**src/rtl/half_adder_sync.sv**
```systemverilog
// half_adder_sync: registered, multi-lane half adder.
// Each lane i computes sum[i] = a[i] ^ b[i] and carry[i] = a[i] & b[i].
// The result and a single out_valid flag are registered, so latency is one cycle.
// Lanes are fully independent: there is no carry propagation between them.
// Optional feature macro: HALF_ADDER_SYNC_STATS_EN. When it is defined, the
// saturating op_count and carry_count statistics ports and registers exist.
// When it is undefined, both are removed entirely.
module half_adder_sync #(
    parameter int WIDTH = 1
) (
    input  logic             clk,
    input  logic             rst_n,
    input  logic             in_valid,
    input  logic [WIDTH-1:0] a,
    input  logic [WIDTH-1:0] b,
    output logic [WIDTH-1:0] sum,
    output logic [WIDTH-1:0] carry,
`ifdef HALF_ADDER_SYNC_STATS_EN
    output logic [15:0]      op_count,
    output logic [15:0]      carry_count,
`endif
    output logic             out_valid
);

    localparam logic [15:0] COUNT_MAX = 16'hFFFF;

    logic [WIDTH-1:0] lane_sum;
    logic [WIDTH-1:0] lane_carry;
    logic             any_carry;

    // Per-lane half-adder math on the raw operands; registered below only on accept.
    always_comb begin
        lane_sum   = a ^ b;
        lane_carry = a & b;
        any_carry  = |lane_carry;
    end

    // Result registers: load on accept, otherwise hold so idle-cycle operands never reach the outputs.
    always_ff @(posedge clk) begin
        if (!rst_n) begin
            sum   <= '0;
            carry <= '0;
        end else if (in_valid) begin
            sum   <= lane_sum;
            carry <= lane_carry;
        end
    end

    // Valid flag follows accepted inputs by exactly one cycle; reset discards an accept in the same cycle.
    always_ff @(posedge clk) begin
        if (!rst_n) begin
            out_valid <= 1'b0;
        end else begin
            out_valid <= in_valid;
        end
    end

`ifdef HALF_ADDER_SYNC_STATS_EN
    // Saturating count of accepted operations.
    always_ff @(posedge clk) begin
        if (!rst_n) begin
            op_count <= '0;
        end else if (in_valid && (op_count != COUNT_MAX)) begin
            op_count <= op_count + 16'd1;
        end
    end

    // Saturating count of accepted operations in which at least one lane produced a carry.
    always_ff @(posedge clk) begin
        if (!rst_n) begin
            carry_count <= '0;
        end else if (in_valid && any_carry && (carry_count != COUNT_MAX)) begin
            carry_count <= carry_count + 16'd1;
        end
    end
`endif

endmodule

```
**config.mk**
```make
export PLATFORM = ihp-sg13g2
export DESIGN_NAME = half_adder_sync
export DESIGN_NICKNAME = d
export VERILOG_FILES = /design/src/rtl/half_adder_sync.sv
export SDC_FILE = /design/constraint.sdc
export NUM_CORES = 1
export LEC_CHECK = 0
export ABC_CLOCK_PERIOD_IN_PS = 800
export BUFFER_PORTS_ARGS = -buffer_cell sg13g2_buf_4
export CORE_AREA = 20 20 83 86
export CTS_CLUSTER_DIAMETER = 200
export DETAILED_ROUTE_END_ITERATION = 10
export DIE_AREA = 0 0 103 106
export PLACE_DENSITY = 0.3
export SKIP_LAST_GASP = 1
export SYNTH_ARGS = -nofsm -noshare
export SYNTH_HDL_FRONTEND = slang
export SYNTH_SLANG_ARGS = --single-unit
```
**constraint.sdc**
```tcl
create_clock -name clk -period 0.8 [get_ports clk]
set_input_delay 0.08 -clock clk [delete_from_list [all_inputs] [get_ports clk]]
set_output_delay 0.08 -clock clk [all_outputs]
set_load 0.1 [all_outputs]
```
==> results of run 1 <==
-- registers in the layout, indices dropped and copies added (netlist names) --
name       cells
sum            1
carry          1
out_valid      1
-- layer usage --
layer	track usage (%)	share of wire, %	vias to the layer above
Metal1	-	-	63
Metal5	0	0	-
Metal4	0	0	0
Metal2	0.690	20	53
Metal3	2.63	80	0
-- final timing paths --
check | startpoint | to | cells after the start
min | rst_n | carry$_SDFFE_PN0P_ | 3
max | carry$_SDFFE_PN0P_ | carry | 1
max reg2reg | carry$_SDFFE_PN0P_ | carry$_SDFFE_PN0P_ | 2
min reg2reg | carry$_SDFFE_PN0P_ | carry$_SDFFE_PN0P_ | 2
-- kinds of logic after synthesis --
kind of cell	after synthesis
AO/OA/AOI/OAI	3
XOR/XNOR	1
buffers and inverters	1
flip-flops	3
other	1
AND/OR/NAND/NOR	3
-- placed cells by master (no fill, tap or decap) --
master,netlist,final
buf_4,0,7
buf_2,0,3
inv_1,1,2
and2_1,1,1
nand3_1,1,1
nand2b_1,1,1
dfrbpq_1,3,3
o21ai_1,1,1
tiehi,1,3
xnor2_1,1,1
a21oi_1,2,2
-- report_power, final --
| part | internal [mW] | switching [mW] |
|---|---|---|
| combinational | 0.0221 | 0.0387 |
| sequential | 0.212 | 0.00259 |
| clock | 0.0768 | 0.0476 |
| total | 0.311 | 0.0889 |
-- cell type report --
cell class              instances  area (um2)
clock buffers                   3        27.2
clock inverters                 1        5.44
fillers                       291        3400
inverters                       1        5.44
multi-input cells               7        68.9
flip-flops and latches          3         147
tie cells                       3        21.8
repair buffers                  7         102
-- synthesized netlist by cell type --
cell and count:
dfrbpq_1 3, a21oi_1 2, and2_1 1, inv_1 1, nand2b_1 1, nand3_1 1, o21ai_1 1, tiehi 1
xnor2_1 1
-- stage by stage --
step           instance area (um2)  setup WS, ns  hold slack [ns]  total power [mW]  utilization (%)
2_1_floorplan                  243        0.0570            0.151             0.252                -
3_3_place_gp                   345         0.342            0.235             0.278             9.13
3_5_place_dp                   345         0.354            0.233             0.278             9.13
4_1_cts                        377         0.195           0.0855             0.407             10.0
5_1_grt                        377         0.174           0.0902             0.422             10.0
6_report                       377         0.217           0.0905             0.400             10.0
==> flow_summary.json, run 1 <==
{
  "outcome": "complete, no violations",
  "synth.ff_latch_count": 3,
  "relSlewSlack_pct": 95.4,
  "routed_wl_um": 563,
  "holdBufCountCts": 0,
  "dr.pass1.iters": 2,
  "tap_cells": 0,
  "io_buffers": 7,
  "final.min_clock_period_ns": 0.583,
  "ios": 8,
  "synth.top_cell.area_share_pct": 64.3,
  "ant_nets": 0,
  "insertion_delay_ns": 0.13,
  "die_w_um": 103,
  "drv_fanout": 0,
  "cp_data_arrival_time_ns": 0.50,
  "synth_compound_area_share_pct": 11.9,
  "report.final.hold_viol_count": 0,
  "drc": 0,
  "synth.mux.area_fraction_pct": 0,
  "post-route-period-util_pct": 72.9,
  "cp-end-kind": "primary output",
  "route.metal4.wl_um": 0,
  "power_per_cell_area_nw_per_um2": 1060,
  "cts.clk_slew.worst_paths_ns": 0.03,
  "cp_num_buf_inv": 1,
  "fin_tns_setup_ns": 0,
  "wl_metal2_um": 111,
  "cap_violations": 0,
  "grt_overflow": 0,
  "crit_path_cell_trace": "buf_4",
  "rsz0062_at_grt": "false",
  "synth.top_cells.by_area": "dfrbpq_1, a21oi_1, xnor2_1",
  "syn_area_per_cell_um2": 19.1,
  "yosysTopAreaCell": "dfrbpq_1",
  "nets": 31,
  "antenna_found_initial": 0,
  "area_growth_syn_to_layout_pct": 65.1,
  "routabilityCongestion": 0.499,
  "drv_slew": 0,
  "dp.cells": 21,
  "die_y_um": 106,
  "grt_usage_pct": 0.915,
  "cpLargestDelayFamily": "flip-flops",
  "vias_per_cell": 4.64,
  "hold_class": "in2reg",
  "path_max_fanout": 2,
  "rows": 16,
  "max_stage_delay_ns": 0.19,
  "initial_core_util_pct": 6.06,
  "drt_iter0_drc": 5,
  "synth_comb_area_leader": "compound AO/OA/AOI/OAI gates",
  "synth-xor-area-share_pct": 6.35,
  "wl_per_cell_um": 22.5,
  "metal3_length_um": 451,
  "h-tree-depth": 1,
  "critPathKind": "reg2out",
  "cts_resized": 0,
  "core_um2": 3770,
  "via_count": 116,
  "root_buffer": "buf_2",
  "cts_made_buffers": 3,
  "cts_tree": "done",
  "yosys_warnings": 1,
  "ir_drop_v": 0.00302,
  "synthSimpleGateAreaFrac_pct": 11.9,
  "cp_slowest_cell": "dfrbpq_1",
  "grt_pass1_wl_um": 849,
  "num_antenna_cells": 0,
  "synthDistinctLibCells": 9,
  "reg2reg_slack_ns": 0.36,
  "grt_pass1_vias": 151,
  "clock_path_buffers": 2,
  "die_area_um2": 10900,
  "worst_pin_slew_ns": 0.114,
  "max_freq_mhz": 1710,
  "synth.cell_area_um2": 229,
  "power_leakage_nw": 213,
  "ys_seq_area_share_pct": 64.3,
  "setup_viol": 0,
  "fin_cells": 25,
  "syn_inst": 12,
  "drive_gt1_share_pct": 40.0,
  "grt_max_degree": 6,
  "cts_setup_buffers": 0,
  "start_kind": "register",
  "cts_sinks": 3,
  "critPathRequiredTime_ns": 0.72,
  "skew_ns": 0
}
(Power assumes the default switching activity.)
==> run 2: changes to the inputs <==
--- a/config.mk
+++ b/config.mk
@@ -5,6 +5,7 @@
 export SDC_FILE = /design/constraint.sdc
 export NUM_CORES = 1
 export LEC_CHECK = 0
+export ABC_AREA = 1
 export ABC_CLOCK_PERIOD_IN_PS = 800
 export BUFFER_PORTS_ARGS = -buffer_cell sg13g2_buf_4
 export CORE_AREA = 20 20 83 86
==> run 2 against run 1 <==
  * Clock power about the same
  * First-iteration DRC count unchanged
  * Global-route usage about the same
  * Routed wire length decreased by 1.6%
  * Sequential power about the same
  * Cell count unchanged
  * Synthesized area decreased by 1.6%
  * Power increased by 2.5%
  * Register-to-register slack about the same
  * Worst hold slack improved by 0.0048 ns
  * Core utilization decreased by 0.096 points
  * Die area unchanged
  * Critical path type unchanged
  * Highest routed layer unchanged
==> flow_summary.json, run 2 <==
{
  "clock_path_buffers": 2,
  "dp.cells": 21,
  "synth.cell_area_um2": 225,
  "io_buffers": 7,
  "num_antenna_cells": 0,
  "routed_wl_um": 554,
  "synthSimpleGateAreaFrac_pct": 6.45,
  "via_count": 109,
  "wl_metal2_um": 155,
  "drv_fanout": 0,
  "synthFlopType": "dfrbpq_1",
  "tap_cells": 0,
  "cts_made_buffers": 3,
  "final_util_pct": 9.90,
  "grt_pass1_wl_um": 763,
  "dp_slack_ns": 0.362,
  "drv_slew": 0,
  "rsz0062_at_grt": "false",
  "r2r_start": "carry$_SDFFE_PN0P_",
  "cp_slowest_cell": "dfrbpq_1",
  "die_area_um2": 10900,
  "crit_cells": 1,
  "setup_viol": 0,
  "ys_top_cells_by_count": "dfrbpq_1, a21oi_1, nand2_1, o21ai_1",
  "cts_tree": "done",
  "synth.top_cells.by_area": "dfrbpq_1, a21oi_1, o21ai_1",
  "synth_compound_area_share_pct": 16.1,
  "area_growth_syn_to_layout_pct": 66.1,
  "die_y_um": 106,
  "insertion_delay_ns": 0.14,
  "post-route-period-util_pct": 72.3,
  "total_power_mw": 0.410,
  "fin_tns_setup_ns": 0,
  "cp-endpoint": "sum",
  "worst_pin_slew_ns": 0.116,
  "critPathRequiredTime_ns": 0.72,
  "start_kind": "register",
  "outcome": "complete, no violations",
  "final_cell_mix": "buf_4, dfrbpq_1, tiehi, buf_2",
  "relSlewSlack_pct": 95.4,
  "root_buffer": "buf_2",
  "cts_resized": 0,
  "max_freq_mhz": 1730,
  "cts_setup_buffers": 0,
  "syn_area_per_cell_um2": 18.7,
  "cpLargestDelayFamily": "flip-flops",
  "die_w_um": 103,
  "synth.top_cell.area_share_pct": 65.3,
  "synthDistinctLibCells": 7,
  "layout_setup_ws_ns": 0.222,
  "top_regs": "carry (1), out_valid (1), sum (1)",
  "cp-end-kind": "primary output",
  "ant_nets": 0,
  "crit_path_cell_trace": "buf_4",
  "hold_class": "in2reg",
  "final_common_cell": "buf_4",
  "top_layer": "Metal3",
  "syn_inst": 12,
  "grt_pass1_vias": 114,
  "place_area_um2": 341,
  "dr.pass1.iters": 2,
  "yosysMostFrequentCell": "dfrbpq_1",
  "vias_per_cell": 4.36,
  "core_um2": 3770,
  "grt_overflow": 0,
  "fin_cells": 25,
  "reg2reg_slack_ns": 0.36,
  "wl_per_cell_um": 22.2,
  "power_leakage_nw": 212,
  "cts_sinks": 3,
  "ir_drop_v": 0.000260,
  "drive_gt1_share_pct": 40.0,
  "h-tree-depth": 1,
  "seq_area_um2": 147,
  "critPathKind": "reg2out",
  "fillers": 297,
  "route.metal4.wl_um": 0,
  "synth.mux.area_fraction_pct": 0,
  "ys_seq_area_share_pct": 65.3,
  "cap_violations": 0,
  "final.min_clock_period_ns": 0.578,
  "multi_input_area_um2": 65.3,
  "antenna_found_initial": 0,
  "r2r_end": "carry$_SDFFE_PN0P_",
  "nets": 31,
  "cp_num_buf_inv": 1,
  "grt_max_degree": 6,
  "yosysTopAreaCell": "dfrbpq_1",
  "report.final.hold_viol_count": 0,
  "synth_comb_area_leader": "compound AO/OA/AOI/OAI gates",
  "drt_iter0_drc": 5,
  "rows": 16,
  "yosys_warnings": 1,
  "synth.ff_latch_count": 3,
  "power_per_cell_area_nw_per_um2": 1100,
  "cp_data_arrival_time_ns": 0.50,
  "routabilityCongestion": 0.487,
  "holdWs_ns": 0.0953,
  "path_max_fanout": 2,
  "grt_usage_pct": 0.867,
  "drc": 0,
  "startpoint": "sum$_SDFFE_PN0P_",
  "skew_ns": 0,
  "holdBufCountCts": 0,
  "ios": 8,
  "finish.instance_area_um2": 374,
  "synth-xor-area-share_pct": 6.45,
  "cts.clk_slew.worst_paths_ns": 0.03,
  "max_stage_delay_ns": 0.19,
  "metal3_length_um": 398,
  "initial_core_util_pct": 5.96,
  "r2r_cells": 2
}
run 2: how the worst min path moves through the flow:
| stage | from | to | slack [ns] | cells past startpoint |
|---|---|---|---|---|
| floorplan | in_valid | carry$_SDFFE_PN0P_ | 0.15 | 1 |
| global placement | rst_n | out_valid$_SDFF_PN0_ | 0.24 | 3 |
| detailed placement | rst_n | out_valid$_SDFF_PN0_ | 0.24 | 3 |
| CTS | rst_n | out_valid$_SDFF_PN0_ | 0.09 | 3 |
| global route | rst_n | sum$_SDFFE_PN0P_ | 0.1 | 3 |
| finish | rst_n | out_valid$_SDFF_PN0_ | 0.1 | 3 |
run 2: layer usage:
metal,global-route usage (%),vias to the layer above
Metal5,0,-
Metal1,-,63
Metal3,2.04,0
Metal4,0,0
Metal2,1.29,46
run 2: cell families after synthesis:
logic type,count (synthesis)
xor gates and xnor gates,1
and+or+nand+nor,2
buffers and inverters,1
other,1
DFF,3
AOI/OAI and AO/OA,4
run 2: area by class of cell:
cell class / instances / area share [%]
repair buffers: 7 / 27.2
clock buffers: 3 / 7.28
inverters: 1 / 1.46
tie cells: 3 / 5.83
multi-input cells: 7 / 17.5
clock inverters: 1 / 1.46
flip-flops and latches: 3 / 39.3
run 2: power by group:
part / switching (mW) / total, mW / internal [mW]
Combinational: 0.0442 / 0.0666 / 0.0224
Sequential: 0.00257 / 0.216 / 0.213
Clock: 0.0507 / 0.128 / 0.0768
